File: config.mk
export PLATFORM = ihp-sg13g2
export DESIGN_NAME = fifo_ring_flat
export DESIGN_NICKNAME = d
export VERILOG_FILES = /design/src/rtl/fifo_ring_if.sv /design/src/rtl/fifo_ring.sv /design/src/flat_wrapper.sv
export SDC_FILE = /design/constraint.sdc
export NUM_CORES = 1
export LEC_CHECK = 0
export ABC_AREA = 1
export ABC_CLOCK_PERIOD_IN_PS = 1210
export CORE_MARGIN = 35
export CORE_UTILIZATION = 40
export CTS_CLUSTER_DIAMETER = 30
export DETAILED_ROUTE_END_ITERATION = 10
export DONT_BUFFER_PORTS = 1
export SLEW_MARGIN = 5
export SYNTH_ARGS = -nofsm -noshare
export SYNTH_HDL_FRONTEND = slang
export SYNTH_SLANG_ARGS = --single-unit
File: constraint.sdc
create_clock -name clk -period 1.21 [get_ports clk]
set_clock_uncertainty 0.1 [all_clocks]
set_input_delay 0 -clock clk [delete_from_list [all_inputs] [get_ports clk]]
set_output_delay 0 -clock clk [all_outputs]
set_load 0.05 [all_outputs]
File: src/rtl/fifo_ring_if.sv
// Producer/consumer bundle for fifo_ring: request and data signals plus
// registered status outputs.
interface fifo_ring_if #(
  parameter int WIDTH = 32,
  parameter int DEPTH = 4
);
  localparam int CW = $clog2(DEPTH) + 1;

  logic             circular;
  logic             flush;
  logic             write;
  logic [WIDTH-1:0] datain;
  logic             read;
  logic             clear_flags;
  logic [WIDTH-1:0] dataout;
  logic             valid;
  logic             full;
  logic             empty;
  logic             almost_full;
  logic             almost_empty;
  logic [CW-1:0]    count;
  logic             overflow;
  logic             underflow;

  modport master (
    output circular, flush, write, datain, read, clear_flags,
    input  dataout, valid, full, empty, almost_full, almost_empty,
           count, overflow, underflow
  );

  modport slave (
    input  circular, flush, write, datain, read, clear_flags,
    output dataout, valid, full, empty, almost_full, almost_empty,
           count, overflow, underflow
  );
endinterface

File: src/rtl/fifo_ring.sv
// Synchronous FIFO with replay (circular) mode, threshold flags, flush and
// sticky overflow/underflow flags. All outputs are registered or decoded from count.
module fifo_ring #(
  parameter int WIDTH    = 32,
  parameter int DEPTH    = 4,
  parameter int AF_LEVEL = DEPTH - 1,
  parameter int AE_LEVEL = 1
) (
  input logic         clk,
  input logic         reset,
  fifo_ring_if.slave  bus
);
  localparam int AW = $clog2(DEPTH);
  localparam int CW = AW + 1;
  localparam logic [CW-1:0] DEPTH_C = CW'(DEPTH);
  localparam logic [CW-1:0] AF_C    = CW'(AF_LEVEL);
  localparam logic [CW-1:0] AE_C    = CW'(AE_LEVEL);

  logic [WIDTH-1:0] mem [DEPTH];
  logic [AW-1:0]    rd_ptr, wr_ptr;
  logic [CW-1:0]    count_q, count_d;
  logic [WIDTH-1:0] dataout_q;
  logic             valid_q, overflow_q, underflow_q;

  logic             rd_ok, wr_ok, wr_rej, rd_rej, rotate, mem_we;
  logic [WIDTH-1:0] mem_wdata;

  always_comb begin
    rd_ok  = bus.read && (count_q != '0);
    rd_rej = bus.read && !rd_ok;
    wr_ok  = 1'b0;
    wr_rej = 1'b0;
    rotate = 1'b0;
    // In replay mode a read owns the tail slot, so a concurrent write is dropped.
    if (bus.circular && rd_ok) begin
      rotate = 1'b1;
      wr_rej = bus.write;
    end else if (bus.write) begin
      if ((count_q != DEPTH_C) || rd_ok) wr_ok  = 1'b1;
      else                               wr_rej = 1'b1;
    end

    count_d = count_q;
    if (wr_ok && !rd_ok)                 count_d = count_q + CW'(1);
    else if (rd_ok && !wr_ok && !rotate) count_d = count_q - CW'(1);

    mem_we    = wr_ok || rotate;
    mem_wdata = rotate ? mem[rd_ptr] : bus.datain;
  end

  always_ff @(posedge clk) begin
    if (!reset) begin
      rd_ptr      <= '0;
      wr_ptr      <= '0;
      count_q     <= '0;
      dataout_q   <= '0;
      valid_q     <= 1'b0;
      overflow_q  <= 1'b0;
      underflow_q <= 1'b0;
    end else if (bus.flush) begin
      rd_ptr  <= '0;
      wr_ptr  <= '0;
      count_q <= '0;
      valid_q <= 1'b0;
    end else begin
      if (rd_ok) begin
        rd_ptr    <= rd_ptr + AW'(1);
        dataout_q <= mem[rd_ptr];
      end
      if (mem_we) wr_ptr <= wr_ptr + AW'(1);
      count_q     <= count_d;
      valid_q     <= rd_ok;
      // A new error in the same cycle as clear_flags wins.
      overflow_q  <= (overflow_q  && !bus.clear_flags) || wr_rej;
      underflow_q <= (underflow_q && !bus.clear_flags) || rd_rej;
    end
  end

  // Storage is deliberately not reset.
  always_ff @(posedge clk) begin
    if (reset && !bus.flush && mem_we) mem[wr_ptr] <= mem_wdata;
  end

  assign bus.dataout      = dataout_q;
  assign bus.valid        = valid_q;
  assign bus.count        = count_q;
  assign bus.empty        = (count_q == '0);
  assign bus.full         = (count_q == DEPTH_C);
  assign bus.almost_full  = (count_q >= AF_C);
  assign bus.almost_empty = (count_q <= AE_C);
  assign bus.overflow     = overflow_q;
  assign bus.underflow    = underflow_q;
endmodule

File: src/flat_wrapper.sv
// flat-port wrapper written by rule: the top's interface ports become plain ports
module fifo_ring_flat 
#(
  parameter int WIDTH    = 32,
  parameter int DEPTH    = 4,
  parameter int AF_LEVEL = DEPTH - 1,
  parameter int AE_LEVEL = 1
)
  (clk, reset, bus_circular, bus_flush, bus_write, bus_datain, bus_read, bus_clear_flags, bus_dataout, bus_valid, bus_full, bus_empty, bus_almost_full, bus_almost_empty, bus_count, bus_overflow, bus_underflow);
  fifo_ring_if #(.WIDTH(WIDTH), .DEPTH(DEPTH)) bus_i ();
  input logic clk;
  input logic reset;
  input wire logic [$bits(bus_i.circular)-1:0] bus_circular;
  input wire logic [$bits(bus_i.flush)-1:0] bus_flush;
  input wire logic [$bits(bus_i.write)-1:0] bus_write;
  input wire logic [$bits(bus_i.datain)-1:0] bus_datain;
  input wire logic [$bits(bus_i.read)-1:0] bus_read;
  input wire logic [$bits(bus_i.clear_flags)-1:0] bus_clear_flags;
  output wire logic [$bits(bus_i.dataout)-1:0] bus_dataout;
  output wire logic [$bits(bus_i.valid)-1:0] bus_valid;
  output wire logic [$bits(bus_i.full)-1:0] bus_full;
  output wire logic [$bits(bus_i.empty)-1:0] bus_empty;
  output wire logic [$bits(bus_i.almost_full)-1:0] bus_almost_full;
  output wire logic [$bits(bus_i.almost_empty)-1:0] bus_almost_empty;
  output wire logic [$bits(bus_i.count)-1:0] bus_count;
  output wire logic [$bits(bus_i.overflow)-1:0] bus_overflow;
  output wire logic [$bits(bus_i.underflow)-1:0] bus_underflow;
  assign bus_i.circular = bus_circular;
  assign bus_i.flush = bus_flush;
  assign bus_i.write = bus_write;
  assign bus_i.datain = bus_datain;
  assign bus_i.read = bus_read;
  assign bus_i.clear_flags = bus_clear_flags;
  assign bus_dataout = bus_i.dataout;
  assign bus_valid = bus_i.valid;
  assign bus_full = bus_i.full;
  assign bus_empty = bus_i.empty;
  assign bus_almost_full = bus_i.almost_full;
  assign bus_almost_empty = bus_i.almost_empty;
  assign bus_count = bus_i.count;
  assign bus_overflow = bus_i.overflow;
  assign bus_underflow = bus_i.underflow;
  fifo_ring #(.WIDTH(WIDTH), .DEPTH(DEPTH), .AF_LEVEL(AF_LEVEL), .AE_LEVEL(AE_LEVEL)) u_core (.clk(clk), .reset(reset), .bus(bus_i));
endmodule
-- Word level (Yosys, flattened, before mapping)
Memories as Yosys holds them, arrays and structs flattened. A register that Yosys moved wholly into a read port is not among the register bits.
Cells that the tools add are included.
- logic and storage cells: 56
- flip-flop bits (word level): 42
- RAM bits: 128
- bits of input ports: 39
- output and inout bits: 42
- memories: 1
- bitwise logic cells: 2
- reduce and logical (&&, ||, !) cells: 24
- mux-type cells: 14
- equality and inequality tests: 2
- order comparisons: 2
- $add $sub $neg: 4
- memory list (name ; words ; bits a word ; rd ports ; clocked after Yosys merged registers in ; write ports ; line ; text):
    u_core.mem ; 4 ; 32 ; 1 ; 1 ; 1 ; fifo_ring.sv:19 ; logic [WIDTH-1:0] mem [DEPTH];
- operators with widths (cell ; number):
    two-way mux 32 bit ; 1
    logical AND 1 bit ; 10
    two-way mux 1 bit ; 9
    two-way mux 3 bit ; 2
    logical NOT 1 bit ; 5
    adder 2 x 1 -> 2 bit (second input constant) ; 2
    logical OR 1 bit ; 4
    two-way mux 2 bit ; 2
    adder 3 x 1 -> 3 bit (second input constant) ; 1
    == test 3 bit (second input constant) ; 1
    >= comparator 3 x 2 -> 1 bit (second input constant) ; 1
    less-or-equal comparator 3 x 1 -> 1 bit (second input constant) ; 1
    logical NOT 3 bit ; 1
    != test 3 bit (second input constant) ; 1
    nonzero test 3 bit ; 1
    subtractor 3 x 1 -> 3 bit (second input constant) ; 1
    inverter 1 bit ; 2
    AND reduction 2 bit ; 1
    nonzero test 2 bit ; 1
    OR reduction 2 bit ; 1

-- Depth between registers and ports, before layout
- depth after elaboration: 11
- depth in mapped cells: 10
- gate-level depth less buffers: 10

-- Least setup slack after synthesis
Ideal clock, no wire load.
- path kind: register to register
- from: register u_core.count_q[2] (netlist: u_core.bus.count[2])
- to: memory u_core.mem[1][5]
- library setup time: 0.122 ns
- stages on the path, launching flop included: 10
- data arrival time: 1.754 ns
- path slack: -0.766 ns
- required time: 0.988 ns
- buffers on the path: 2
- clock period less this slack: 1.976 ns
- path through: dfrbpq_1 inv_2 nor3_1 nand2b_2 a21oi_2 nor2_2 nand3_1 buf_4 buf_8 mux2_1
- cells in the longest elaborated chain, start to end: 10
- elaborated cells between the ends (all ways): 14
- classes of those cells: eq/ne: 1; mux: 7; reduce/logical: 6
- RTL lines (element ; line ; text):
    start: declaration ; fifo_ring.sv:21 ; logic [CW-1:0] count_q, count_d;
    start signal: assignment ; fifo_ring.sv:71 ; count_q <= count_d;
    nonzero test 3 bit ; fifo_ring.sv:29 ; rd_ok = bus.read && (count_q != '0);
    logical AND 1 bit ; fifo_ring.sv:29 ;
    logical OR 1 bit ; fifo_ring.sv:39 ; if ((count_q != DEPTH_C) || rd_ok) wr_ok = 1'b1;
    two-way mux 1 bit ; fifo_ring.sv:39 ;
    two-way mux 1 bit ; fifo_ring.sv:38 ; end else if (bus.write) begin
    two-way mux 1 bit ; fifo_ring.sv:35 ; if (bus.circular && rd_ok) begin
    logical OR 1 bit ; fifo_ring.sv:47 ; mem_we = wr_ok || rotate;
    logical AND 1 bit ; fifo_ring.sv:81 ; if (reset && !bus.flush && mem_we) mem[wr_ptr] <= mem_wdata;
    two-way mux 1 bit ; fifo_ring.sv:81 ;
    two-way mux 1 bit (implied by the code) ; fifo_ring.sv:81 ;
    end: declaration ; fifo_ring.sv:19 ;
Parallel ways exist; a longest one is shown, timed or not.

-- Final worst setup path
- from: register u_core.count_q[0] (netlist: u_core.bus.count[0])
- to: memory u_core.mem[2][9]
Same word-level chain as after synthesis.

==> flow_summary.json <==
{
  "status": "finished, violations left",
  "violations": "max-fanout violations, negative setup slack",
  "die_w_um": 262,
  "ys.flop_type": "dfrbpq_1",
  "p_leak_nw": 1150,
  "cp-startpoint": "u_core.bus.count[0]$_SDFFE_PP0P_",
  "tightest_slew_ps": 270,
  "finalCritPeriodShare": 1.09,
  "wl_metal4_um": 305,
  "yosysTopAreaCell": "dfrbpq_1",
  "cp-end-kind": "register",
  "power_mw": 17.4,
  "critPathLaunchType": "register",
  "crit_fanout": 8,
  "wl_metal2_um": 16100,
  "slew-limit-headroom": 0.892,
  "hold_violations": 0,
  "metal3WireLength_um": 12900,
  "pre_cts_slack_ps": -225,
  "r2r-start": "u_core.bus.count[0]$_SDFFE_PP0P_",
  "grt_pass1_wl_um": 44900,
  "path_clk_slew_ps": 30,
  "cts.sinks": 172,
  "n_antenna_cell": 0,
  "wire_per_inst_um": 24.7,
  "die_area_mm2": 0.0687,
  "synth-seq-cells": 172,
  "drt_iter0_drc": 186,
  "worstHoldStart": "reset",
  "post-route-min-period_ps": 1320,
  "first_pass_iters": 4,
  "rrSetupSlack_ps": -110,
  "grt_max_degree": 33,
  "dp_hpwl_um": 21000,
  "drv_cap": 0,
  "grt_pass1_vias": 6692,
  "drt-total-wl_um": 29300,
  "dp.cells": 1063,
  "htreeDepth": 5,
  "drt-vias-per-instance": 5.29,
  "crit_end": "u_core.mem[2][9]$_DFFE_PP_",
  "synth_top_area_frac": 0.571,
  "root_buffer": "buf_8",
  "final_core_util": 0.567,
  "core_area_mm2": 0.0363,
  "grt_antenna_before_repair": 0,
  "grt_use_total": 0.0558,
  "crit_type": "register to register",
  "setup_ws_ps": -107,
  "final_cell_count_no_fill": 1189,
  "vias": 6291,
  "ys_warn_count": 1,
  "final_layout_size_suffix_gt1_frac": 0.179,
  "drv_fanout": 1,
  "place_congestion": 0.501,
  "fmax_mhz": 759,
  "multi_input_area_mm2": 0.00569,
  "drtAntennaViolNets": 0,
  "cts_buffers": 49,
  "ys_top_cells_by_area": "dfrbpq_1 (57%), mux2_1 (14%), nand2_1 (6.1%)",
  "synth_area_mm2": 0.0148,
  "port_buffers": 0,
  "min_path_type": "primary input to register",
  "die_h_um": 262,
  "crit_arrival_ps": 1460,
  "syn_avg_cell_area_um2": 18.8,
  "regArea_mm2": 0.00843,
  "synth.yosys.seq_area_share": 0.571,
  "cts_buffer_depth": 3,
  "io_pins": 81,
  "overflow": 0,
  "yosysUniqueCellTypes": 25,
  "r2r.worst_path.cells": 12,
  "start_util": 0.407,
  "max-vdd-ir-drop_v": 0.0174,
  "report.final.slew_viol_count": 0,
  "drc": 0,
  "cp.required_ps": 1350,
  "rows": 50,
  "well_tap_count": 0,
  "syn_to_final_growth_pct": 39.3,
  "timing.rr.end": "u_core.mem[2][9]$_DFFE_PP_",
  "top_layer_used": "Metal5",
  "fin_area_mm2": 0.0206,
  "powerDensity_mw_per_mm2": 845,
  "setup_viol_count_final": 128,
  "rsz0062_at_grt": "true",
  "clock_latency_ps": 380,
  "cts_tree": "built",
  "fillers": 1890,
  "fin_nets": 1218,
  "placed_cell_area_mm2": 0.0175,
  "syn_inst": 787
}
## layout make-up
cell class | instances | area share
clock buffer | 49 | 0.0732
timing repair buffer | 224 | 0.163
inverter | 48 | 0.0133
clock inverter | 12 | 0.00318
multi-input combinational | 512 | 0.277
sequential | 172 | 0.410
tie | 172 | 0.0607
## worst max-delay path: stages (launching register included)
cell and delay, ps:
dfrbpq_2 200, nor2_2 40, nand2_2 40, nand2_2 50
nor2_2 70, a21oi_2 50, buf_1 90, nor3_2 140
buf_2 160, buf_2 100, buf_8 80, nand2_2 40
o21ai_1 40
## stage by stage
step | hold slack (ps) | setup TNS (ps)
6_report | 38.2 | -7410
5_1_grt | 46.5 | -17100
4_1_cts | 7.62 | -8640
3_5_place_dp | 18.0 | -18110
2_1_floorplan | 8.92 | -43340
3_3_place_gp | 18.5 | -15550
## what timing repair did
action	in CTS	in global routing
hold endpoints to repair	172	0
pin swaps	8	5
endpoints found under the setup margin	158	162
hold buffers	44	0
resized for setup	100	16
setup buffers	10	9
## flip-flops by register name, indices dropped and copies added (netlist names), named ones only
signal,flops
u_core.bus.underflow,1
u_core.wr_ptr,2
u_core.bus.overflow,1
u_core.bus.count,3
u_core.bus.dataout,32
u_core.mem,128
u_core.rd_ptr,2
u_core.bus.valid,1
## layer usage
metal   vias up  track usage
Metal3       67       0.0905
Metal4        2            0
Metal1     3446            -
Metal5        -            0
Metal2     2776        0.137
## kinds of logic after synthesis
logic type	count (synthesis)	synth area share
other	1	0.000492
flip-flops	172	0.571
buffers and inverters	102	0.0589
XOR/XNOR	3	0.00295
AND/OR/NAND/NOR	205	0.108
AO/OA/AOI/OAI	190	0.119
multiplexers	114	0.140
## how the worst min path moves through the flow
stage                     slack [ps]                                   to  cells past startpoint
after CTS                          8    u_core.bus.underflow$_SDFFE_PN0N_                      3
final                             40    u_core.bus.underflow$_SDFFE_PN0N_                      3
after global routing              50    u_core.bus.underflow$_SDFFE_PN0N_                      3
after floorplan                    9    u_core.bus.underflow$_SDFFE_PN0N_                      2
after global placement            20  u_core.bus.dataout[29]$_SDFFE_PN0P_                      2
after detailed placement          20   u_core.bus.dataout[0]$_SDFFE_PN0P_                      2
## cells in the mapped netlist (4+ instances only)
| cell type | instances |
|---|---|
| dfrbpq_1 | 172 |
| nor3_1 | 5 |
| buf_8 | 9 |
| buf_4 | 5 |
| a21oi_1 | 98 |
| buf_2 | 15 |
| buf_1 | 25 |
| nor2_1 | 32 |
| inv_1 | 45 |
| o21ai_1 | 80 |
| nand3_1 | 31 |
| nand2_1 | 125 |
| nor2_2 | 4 |
| a22oi_1 | 11 |
| mux2_1 | 114 |
## cells in the final DEF, fill, tap and decap left out, drive strengths merged
cell	count
buf	229
tiehi	172
dfrbpq	172
nand2	127
mux2	114
a21oi	99
o21ai	80
inv	60
dlygate4sd3	43
nor2	36
nand3	31
a22oi	11
nor3	5
nor2b	3
xnor2	2
nand2b	2
nand4	1
xor2	1
dlygate4sd2	1
## power by group
part	internal, mW	total, mW	switching [mW]
Clock	3.95	5.83	1.88
Sequential	9.13	9.55	0.418
Combinational	1.03	2.00	0.962
Total	14.1	17.4	3.26
Note: power is estimated with default switching activity, not from simulation.
